**config.mk**
```make
export PLATFORM = asap7
export DESIGN_NAME = scram_frame_ctrl
export DESIGN_NICKNAME = d
export VERILOG_FILES = /design/src/rtl/scram_frame_ctrl.sv
export SDC_FILE = /design/constraint.sdc
export NUM_CORES = 1
export LEC_CHECK = 0
export BUFFER_PORTS_ARGS = -buffer_cell BUFx2_ASAP7_75t_R
export CORE_ASPECT_RATIO = 0.8
export CORE_MARGIN = 1
export CORE_UTILIZATION = 40
export CORNER = TC
export DETAILED_ROUTE_END_ITERATION = 6
export HOLD_SLACK_MARGIN = 5.0
export PLACE_DENSITY_LB_ADDON = 0.12
export SYNTH_ARGS = -nofsm -noshare
export SYNTH_HDL_FRONTEND = slang
export SYNTH_SLANG_ARGS = --single-unit
```
**constraint.sdc**
```tcl
# times in ps, capacitances in fF
create_clock -name Ck -period 400 [get_ports Ck]
set_clock_uncertainty 15 [all_clocks]
set_input_delay 0 -clock Ck [delete_from_list [all_inputs] [get_ports Ck]]
set_output_delay 0 -clock Ck [all_outputs]
set_load 1 [all_outputs]
```
**src/rtl/scram_frame_ctrl.sv**
```systemverilog
// Frame sequencer in front of a parallel scrambler: header words bypass,
// payload words go through Scram. Scram must update Dat_o only on Scr_En.
module scram_frame_ctrl #(
  parameter int DW        = 62,
  parameter int HDR_WORDS = 1,
  parameter int MAX_WORDS = 1024,
  parameter int CW        = 16
) (
  input  logic          Ck,
  input  logic          Rs,
  input  logic          CE,
  input  logic          In_Vld,
  output logic          In_Rdy,
  input  logic [DW-1:0] In_Dat,
  input  logic          In_Sof,
  input  logic          In_Eof,
  output logic          Scr_En,
  output logic [DW-1:0] Scr_Dat,
  input  logic [DW-1:0] Scr_Q,
  output logic          Out_Vld,
  input  logic          Out_Rdy,
  output logic [DW-1:0] Out_Dat,
  output logic          Out_Sof,
  output logic          Out_Eof,
  output logic          Out_Scr,
  output logic [CW-1:0] Frm_Cnt,
  output logic          Err_Len,
  output logic          Err_Frm,
  input  logic          Err_Clr
);

  localparam int NW = $clog2(MAX_WORDS + 1);
  localparam logic [NW-1:0] MAX_C = NW'(MAX_WORDS);
  localparam logic [NW-1:0] HDR_C = NW'(HDR_WORDS);
  localparam logic HAS_HDR = (HDR_WORDS > 0);

  localparam logic [1:0] IDLE = 2'd0;
  localparam logic [1:0] HDR  = 2'd1;
  localparam logic [1:0] PAY  = 2'd2;
  localparam logic [1:0] DROP = 2'd3;

  logic [1:0]    state;
  logic [1:0]    state_n;
  logic [NW-1:0] cnt;
  logic [NW-1:0] cnt_n;
  logic [DW-1:0] byp;
  logic          accept;
  logic          in_frame;
  logic          start;
  logic          emit;
  logic          is_hdr;
  logic          len_hit;
  logic          frm_err;

  assign In_Rdy   = CE & (~Out_Vld | Out_Rdy);
  assign accept   = In_Vld & In_Rdy;
  assign in_frame = (state == HDR) | (state == PAY);

  // SOF opens a new frame from any state except DROP
  assign start   = In_Sof & (state != DROP);
  assign emit    = accept & (start | in_frame);
  assign cnt_n   = start ? NW'(1) : cnt + 1'b1;
  assign is_hdr  = start ? HAS_HDR : (state == HDR);
  assign len_hit = emit & (cnt_n == MAX_C) & ~In_Eof;
  assign frm_err = accept &
                   (((state == IDLE) & ~In_Sof) |
                    (in_frame & In_Sof));

  assign Scr_En  = emit & ~is_hdr;
  assign Scr_Dat = In_Dat;
  assign Out_Dat = Out_Scr ? Scr_Q : byp;

  always_comb begin
    state_n = state;
    if (emit) begin
      if (In_Eof)
        state_n = IDLE;
      else if (len_hit)
        state_n = DROP;
      else if (is_hdr && (cnt_n < HDR_C))
        state_n = HDR;
      else
        state_n = PAY;
    end else if (accept && (state == DROP) && In_Eof) begin
      state_n = IDLE;
    end
  end

  always_ff @(posedge Ck or posedge Rs) begin
    if (Rs) begin
      state   <= IDLE;
      cnt     <= '0;
      byp     <= '0;
      Out_Vld <= 1'b0;
      Out_Sof <= 1'b0;
      Out_Eof <= 1'b0;
      Out_Scr <= 1'b0;
      Frm_Cnt <= '0;
      Err_Len <= 1'b0;
      Err_Frm <= 1'b0;
    end else if (CE) begin
      state <= state_n;
      if (emit) begin
        cnt     <= cnt_n;
        Out_Vld <= 1'b1;
        Out_Sof <= start;
        Out_Eof <= In_Eof | len_hit;
        Out_Scr <= ~is_hdr;
      end else if (Out_Rdy) begin
        Out_Vld <= 1'b0;
      end
      if (emit && is_hdr)
        byp <= In_Dat;
      if (Out_Vld && Out_Rdy && Out_Eof)
        Frm_Cnt <= Frm_Cnt + 1'b1;
      // a new error outranks a clear in the same cycle
      if (len_hit)
        Err_Len <= 1'b1;
      else if (Err_Clr)
        Err_Len <= 1'b0;
      if (frm_err)
        Err_Frm <= 1'b1;
      else if (Err_Clr)
        Err_Frm <= 1'b0;
    end
  end

endmodule
```
* Yosys cells after proc, flatten, opt, wreduce, memory -nomap -nowiden
Index checks and enable logic that the tools add are counted.
** Storage, ports and cells
- Output and inout bits :: 148
- Register bits after elaboration :: 97
** Cells by class
- Bitwise gates (word level) :: 19
- Magnitude comparators :: 1
- Add/subtract/negate cells :: 2
- Equality and inequality tests :: 5
- Reductions and logical operators :: 18
- Mux-type cells :: 13
** Operators by type and width (count)
- 62-bit two-way mux :: 1
- 16-bit by 1-bit adder with 16-bit output (second input constant) :: 1
- 2-bit AND reduction :: 7
- 11-bit by 1-bit adder with 11-bit output (second input constant) :: 1
- 11-bit == test (second input constant) :: 1
- 11-bit by 1-bit < comparator with 1-bit output (second input constant) :: 1
- 11-bit two-way mux :: 1
- 1-bit bitwise AND :: 10
- 2-bit two-way mux :: 5
- 2-bit nonzero test :: 4
- 1-bit logical AND :: 6
- 1-bit two-way mux :: 6
- 1-bit bitwise OR :: 5
- 2-bit == test (second input constant) :: 2
- 1-bit inverter :: 4
- 2-bit by 1-bit == test with 1-bit output (second input constant) :: 1
- 2-bit zero test :: 1
- 2-bit inequality test (second input constant) :: 1

* Depth between registers and ports, before layout
Gate-level depths: netlist of the first run.
- Word-level depth :: 10
- Gate-level depth with buffers :: 8

* Least setup slack after synthesis of the first run
Ideal clock, no wire load.
- Path kind :: flip-flop to flip-flop
- Start point :: register cnt[1]
- End point :: register Out_Eof
- Period minus slack after synthesis :: 333.9 ps
- Setup slack :: 66.1 ps
- Data arrival time :: 290.7 ps
- Required time :: 356.8 ps
- Library setup time :: 28.2 ps
- Cell stages (with the launch flop) :: 7
- Cell sequence :: DFFASRHQNx1 OR5x1 BUFx3 OR3x1 OR5x1 OR2x2 AOI22x1
** On the way
- Cells in the longest elaborated chain, start to end :: 6
** RTL lines
- start: declaration :: RTL line 44 : logic [NW-1:0] cnt;
- start signal: assignment :: RTL line 104 : cnt <= cnt_n;
- 11-bit by 1-bit adder with 11-bit output :: RTL line 62 : assign cnt_n = start ? NW'(1) : cnt + 1'b1;
- 11-bit two-way mux :: RTL line 62
- 11-bit == test :: RTL line 64 : assign len_hit = emit & (cnt_n == MAX_C) & ~In_Eof;
- 1-bit bitwise AND (2 in a row) :: RTL line 64
- 1-bit bitwise OR :: RTL line 107 : Out_Eof <= In_Eof | len_hit;
- end signal: assignment :: RTL line 107
- end: declaration :: RTL line 24 : output logic Out_Eof,
No other way between the ends.
A chain may end at the register's enable or synchronous reset.

* Final worst setup path of the first run
- Start point :: register Out_Scr
- End point :: output Out_Dat[13]
** On the way
- Cells in the longest elaborated chain, start to end :: 1
** RTL lines
- start: declaration :: RTL line 25 : output logic Out_Scr,
- start signal: assignment :: RTL line 108 : Out_Scr <= ~is_hdr;
- 62-bit two-way mux :: RTL line 71 : assign Out_Dat = Out_Scr ? Scr_Q : byp;
- end: declaration :: RTL line 22 : output logic [DW-1:0] Out_Dat,
No other way between the ends.

==> results.toml, run 1 <==
[final_layout]
final_cell_area_sq_um = 130
layout_common_cells = "BUFx2 (590), NAND2x1 (133), DFFASRHQNx1 (97), TIEHIx1 (97), OAI21x1 (75)"
syn2layout_area_growth_pct = 55.3
drive_above_1_share = 0.602
diodes = 0
final_common_cell = "BUFx2"
final_util = 0.634
nets = 1336

[clock_network]
cts_tree = "done"
cts_resized = 0
ctsLongestPathBuffers = 2
clock-sinks = 97
numCtsBuffers = 9
cts_setup_buffers = 0
clk_latency_ps = 66
cts_root_buf = "BUFx4"
holdBufCountCts = 200
cts_max_level = 3
clkTransAtPathRegs_ps = 29

[worst_setup_path]
crit_required_ps = 385
cpLargestDelayFamily = "buffers and inverters"
path_buf_inv = 3
path_max_fanout = 48
cpPeakStageDelay_ps = 78
r2r_cells = 7
crit_start = "Out_Scr"
critPathKind = "flip-flop to output port"
slowest_stage = "DFFASRHQNx1"
r2r_end = "byp[26]"
critPathCaptureType = "output port"
worst-path-stages = 5
crit_chain = "INVx4 -> BUFx24 -> NAND2x1 -> OAI21x1 -> BUFx2"
r2r_slack_ps = 50
cp-start-kind = "flip-flop"
arrival_ps = 354
r2r-start = "state[0]"

[synthesis]
synth_seq_cells = 97
synth_xor_area_frac = 0.0329
synth_top_area_frac = 0.441
synthAdderAreaFrac = 0
syn-cell-area_sq_um = 83.4
syn_inst = 595
synth_comb_area_leader = "compound AO/OA/AOI/OAI gates"
yosysWarnings = 1
synth-compound-area-share = 0.222
synth_simple_gate_area_frac = 0.203
yosysSeqAreaShare = 0.441
synth.distinct_cells = 30
ys_top_cells_by_area = "DFFASRHQNx1 (44%), NAND2x1 (14%), OAI21x1 (10%), OA21x2 (8.7%), BUFx2 (8.3%)"
avgSynthCellArea_sq_um = 0.140
yosys.area.top_type = "DFFASRHQNx1"

[power_and_ir_drop]
p_comb_frac = 0.486
p_total_w = 0.00109
seq_power_share = 0.369
power.density_nw_per_um2 = 8430
p_sw_w = 0.000388
power_leakage_nw = 96.9
intPower_w = 0.000704
netSwitchingFraction = 0.355
clkPwrFrac = 0.145
ir_drop_v = 0.00387

[floorplanning]
dieHeight_um = 14.9
rows = 47
die_area_sq_um = 271
fp.coreArea_sq_um = 204
start_util = 0.408
die_w_um = 18.1
ios = 280

[grt]
grt_pass1_vias = 7139
grt-ovfl-total = 0
grt_max_degree = 51
grt_pass1_wl_um = 3380
grt_usage = 0.0945

[drt]
ant_nets = 0
route.m3.wl_um = 1070
vias_per_cell = 5.99
routed_wirelength_um = 2290
num_vias = 7800
dr.pass1.iters = 4
wl_per_cell_um = 1.76
wl_m2_um = 817
highest_layer = "M5"
drt_iter0_drc = 112
wl_m4_um = 262
drc = 0

[timing]
fmax_mhz = 2710
slew_violations = 0
slew_headroom = 0.251
finalHoldViolCount = 0
tightest_slew_ps = 240
period_minus_slack_ps = 369
period_share = 0.921
final-setup-viol-count = 0
grt_setup_unrepaired = "false"
fin_setup_tns_ps = 0

[placement]
dpl_cell_area_sq_um = 105
numPortBuffers = 279
place.gp.congestion = 0.562
hpwl_um = 1530

[status]
status = "finished clean"

[min_path]
min_path_cells = 6
min_to = "byp[10]"
hold_class = "primary input to flip-flop"
hold_start = "In_Dat[10]"

[run]
maxCapViolations = 0
==> per-stage QoR <==
stage,std cells,hold slack (ps),setup slack (ps)
2_1_floorplan,691,-4.90,66.1
3_3_place_gp,978,13.6,57.3
3_5_place_dp,978,13.7,55.0
4_1_cts,1193,-51.0,52.8
5_1_grt,1302,4.66,27.7
6_report,1302,8.12,31.4
==> area by class of cell <==
cell class	instances	area [sq um]
Clock buffer	13	1.44
Timing Repair Buffer	600	44.7
Multi-Input combinational cell	370	38.1
Inverter	29	1.34
Clock inverter	2	0.146
Tap cell	94	2.74
Tie cell	97	4.24
Fill cell	1069	74.7
Sequential cell	97	36.8
==> registers in the layout, indices dropped and copies added (netlist names) <==
name / count
Out_Eof: 1
Out_Sof: 1
state: 2
Out_Vld: 1
byp: 62
cnt: 11
Frm_Cnt: 16
Err_Len: 1
Err_Frm: 1
Out_Scr: 1
==> worst register-to-register path, stage by stage, from the launching register on <==
cell and delay, ps:
DFFASRHQNx1 95, INVx1 33, NAND2x1 12, AO21x2 46, BUFx6f 48, NAND2x1 44, OA21x2 25, BUFx2 18
==> worst max path at each step <==
stage	endpoint	slack (ps)
6_report	Out_Dat[13]	31
5_1_grt	Out_Dat[45]	28
4_1_cts	Frm_Cnt[14]	53
3_5_place_dp	Frm_Cnt[15]	55
3_3_place_gp	Frm_Cnt[15]	57
2_1_floorplan	Out_Eof	66
==> synthesized netlist by cell type <==
| cell | number |
|---|---|
| NOR2x1 | 6 |
| OR4x1 | 6 |
| AND4x1 | 1 |
| AND3x1 | 3 |
| AO21x1 | 8 |
| TIEHIx1 | 1 |
| AOI22x1 | 1 |
| BUFx2 | 95 |
| NAND2x1 | 133 |
| OA31x2 | 2 |
| OR2x2 | 14 |
| AO32x1 | 2 |
| OA21x2 | 71 |
| AO22x1 | 2 |
| INVx1 | 29 |
| AOI21x1 | 1 |
| DFFASRHQNx1 | 97 |
| OAI21x1 | 75 |
| AOI211x1 | 2 |
| BUFx3 | 3 |
| OA211x2 | 2 |
| AND5x1 | 1 |
| NOR3x1 | 2 |
| AND2x2 | 4 |
| XNOR2x1 | 1 |
| XOR2x2 | 1 |
| OR5x1 | 7 |
| OR3x1 | 9 |
| NAND3x1 | 1 |
| XNOR2x2 | 15 |
==> cells by family (layout without fill, tap and decap cells) <==
| group | Yosys count | after routing |
|---|---|---|
| simple gates | 187 | 187 |
| compound gates | 166 | 166 |
| buf+inv | 127 | 644 |
| flops | 97 | 97 |
| xor+xnor | 17 | 17 |
| other cells | 1 | 97 |
==> power groups by stage <==
stage	Clock [W]	Combinational (W)	Sequential, W
final	0.000159	0.000530	0.000403
after floorplan	0	0.000305	0.000400
after global routing	0.000170	0.000557	0.000407
after global placement	0	0.000439	0.000410
after detailed placement	0	0.000443	0.000410
after CTS	0.000162	0.000509	0.000403
==> per-layer routing <==
layer | up-vias | GRT usage
M6 | 0 | 0
M7 | - | 0
M5 | 0 | 0.0387
M3 | 521 | 0.175
M2 | 4107 | 0.219
M1 | 3010 | -
M4 | 162 | 0.0347
Power figures use the tool's default switching activity.
==> inputs of run 2 (changes only) <==
--- a/config.mk
+++ b/config.mk
@@ -13,6 +13,7 @@
 export DETAILED_ROUTE_END_ITERATION = 6
 export HOLD_SLACK_MARGIN = 5.0
 export PLACE_DENSITY_LB_ADDON = 0.12
+export RECOVER_POWER = 100
 export SYNTH_ARGS = -nofsm -noshare
 export SYNTH_HDL_FRONTEND = slang
 export SYNTH_SLANG_ARGS = --single-unit
==> run 2 against run 1 <==
- global-route usage is the same
- via count grew 0.73%
- clock power is essentially flat
- critical endpoint unchanged
- wire length grew 0.17%
- critical path type unchanged
- largest cell class unchanged
- critical path depth is the same
==> results.toml, run 2 (synthesized netlist as in run 1, its figures left out) <==
[worst_setup_path]
slowest_stage = "DFFASRHQNx1"
r2r_cells = 7
crit_chain = "INVx4 -> BUFx24 -> NAND2x1 -> OAI21x1 -> BUFx2"
cp-endpoint = "Out_Dat[13]"
critPathCaptureType = "output port"
path_max_fanout = 48
cpPeakStageDelay_ps = 78
r2r_end = "byp[6]"
r2r-start = "state[0]"
critPathKind = "flip-flop to output port"
crit_required_ps = 385
r2r_slack_ps = 32
crit_start = "Out_Scr"
arrival_ps = 353
cp-start-kind = "flip-flop"

[drt]
wl_per_cell_um = 1.76
num_vias = 7857
dr.pass1.iters = 2
routed_wirelength_um = 2290
ant_nets = 0
drc = 0
wl_m2_um = 815
vias_per_cell = 6.03
route.m3.wl_um = 1070
wl_m4_um = 273
drt_iter0_drc = 106

[final_layout]
final_common_cell = "BUFx2"
regMostFlops = "byp"
fin_cells = 1302
layout_common_cells = "BUFx2 (596), NAND2x1 (133), DFFASRHQNx1 (97), TIEHIx1 (97), OAI21x1 (75)"
fillers = 1073
reg.largest.list = "byp x62, Frm_Cnt x16, cnt x11"
diodes = 0
nets = 1336
syn2layout_area_growth_pct = 54.9
final_cell_area_sq_um = 129
drive_above_1_share = 0.601
largest_register_ff_count = 62

[power_and_ir_drop]
p_sw_w = 0.000388
power_leakage_nw = 96.1
p_comb_frac = 0.484
ir_drop_v = 0.00387
power.density_nw_per_um2 = 8430
p_total_w = 0.00109
netSwitchingFraction = 0.356
seq_power_share = 0.370
clkPwrFrac = 0.146
intPower_w = 0.000702

[grt]
grt_pass1_wl_um = 3380
grt_pass1_vias = 7139
grt_usage = 0.0945
grt-ovfl-total = 0
grt_max_degree = 51

[timing]
period_share = 0.919
tightest_slew_ps = 233
finalHoldViolCount = 0
final-setup-viol-count = 0
slew_headroom = 0.273
period_minus_slack_ps = 368
fmax_mhz = 2720
fin_setup_tns_ps = 0
slew_violations = 0
grt_setup_unrepaired = "false"

[status]
status = "finished clean"

[clock_network]
cts_setup_buffers = 0
cts_root_buf = "BUFx4"
numCtsBuffers = 9
cts_tree = "done"
cts_resized = 0
cts_max_level = 3
clkTransAtPathRegs_ps = 29
clk_latency_ps = 66
holdBufCountCts = 200
ctsLongestPathBuffers = 2
clock-sinks = 97

[floorplanning]
rows = 47
ios = 280
dieHeight_um = 14.9
start_util = 0.408
die_w_um = 18.1
die_area_sq_um = 271
fp.coreArea_sq_um = 204

[placement]
numPortBuffers = 279
hpwl_um = 1530
place.gp.congestion = 0.562
dp_cells = 978
dpl_cell_area_sq_um = 105

[min_path]
hold_class = "primary input to flip-flop"

[run]
maxCapViolations = 0
-- run 2: power by group through the flow --
| stage | Clock [W] | Sequential [W] | Combinational [W] |
|---|---|---|---|
| floorplan | 0 | 0.000400 | 0.000305 |
| global placement | 0 | 0.000410 | 0.000439 |
| detailed placement | 0 | 0.000410 | 0.000443 |
| CTS | 0.000162 | 0.000403 | 0.000509 |
| global route | 0.000170 | 0.000407 | 0.000554 |
| finish | 0.000158 | 0.000403 | 0.000528 |
-- run 2: worst min-delay path by stage --
stage	cells after the start	start	slack, ps	end
2_1_floorplan	1	In_Vld	-5	Out_Sof
3_3_place_gp	2	In_Dat[56]	14	byp[56]
3_5_place_dp	2	In_Dat[60]	14	byp[60]
4_1_cts	3	In_Eof	-51	state[0]
5_1_grt	6	In_Dat[34]	5	byp[34]
6_report	6	In_Dat[10]	8	byp[10]
-- run 2: metal layers --
| metal | vias up | share of wire | GRT usage |
|---|---|---|---|
| M1 | 3010 | - | - |
| M3 | 557 | 0.47 | 0.175 |
| M4 | 162 | 0.12 | 0.0347 |
| M5 | 0 | 0.058 | 0.0387 |
| M6 | 0 | 0 | 0 |
| M2 | 4128 | 0.36 | 0.219 |
| M7 | - | 0 | 0 |
-- run 2: cell type report --
type / instances / area [sq um] / share of cell area
multi-input cells: 370 / 38.1 / 0.295
flip-flops and latches: 97 / 36.8 / 0.285
clock inverters: 2 / 0.146 / 0.00113
inverters: 29 / 1.31 / 0.0102
repair buffers: 600 / 44.4 / 0.343
tie cells: 97 / 4.24 / 0.0329
well taps: 94 / 2.74 / 0.0212
clock buffers: 13 / 1.44 / 0.0112
-- run 2: per-stage QoR --
stage / hold slack [ps] / setup slack, ps / util
finish: 8.09 / 32.2 / 0.632
global route: 4.66 / 17.8 / 0.632
CTS: -51.0 / 52.8 / 0.595
detailed placement: 13.7 / 55.0 / 0.516
global placement: 13.6 / 57.3 / 0.516
floorplan: -4.90 / 66.1 / -
-- run 2: critical path, delay by kind of cell (launching register included) --
kind / cells / cell delay, ps
flip-flops: 1 / 78
AO/OA/AOI/OAI: 1 / 16
AND/OR/NAND/NOR: 1 / 36
buffers and inverters: 3 / 122
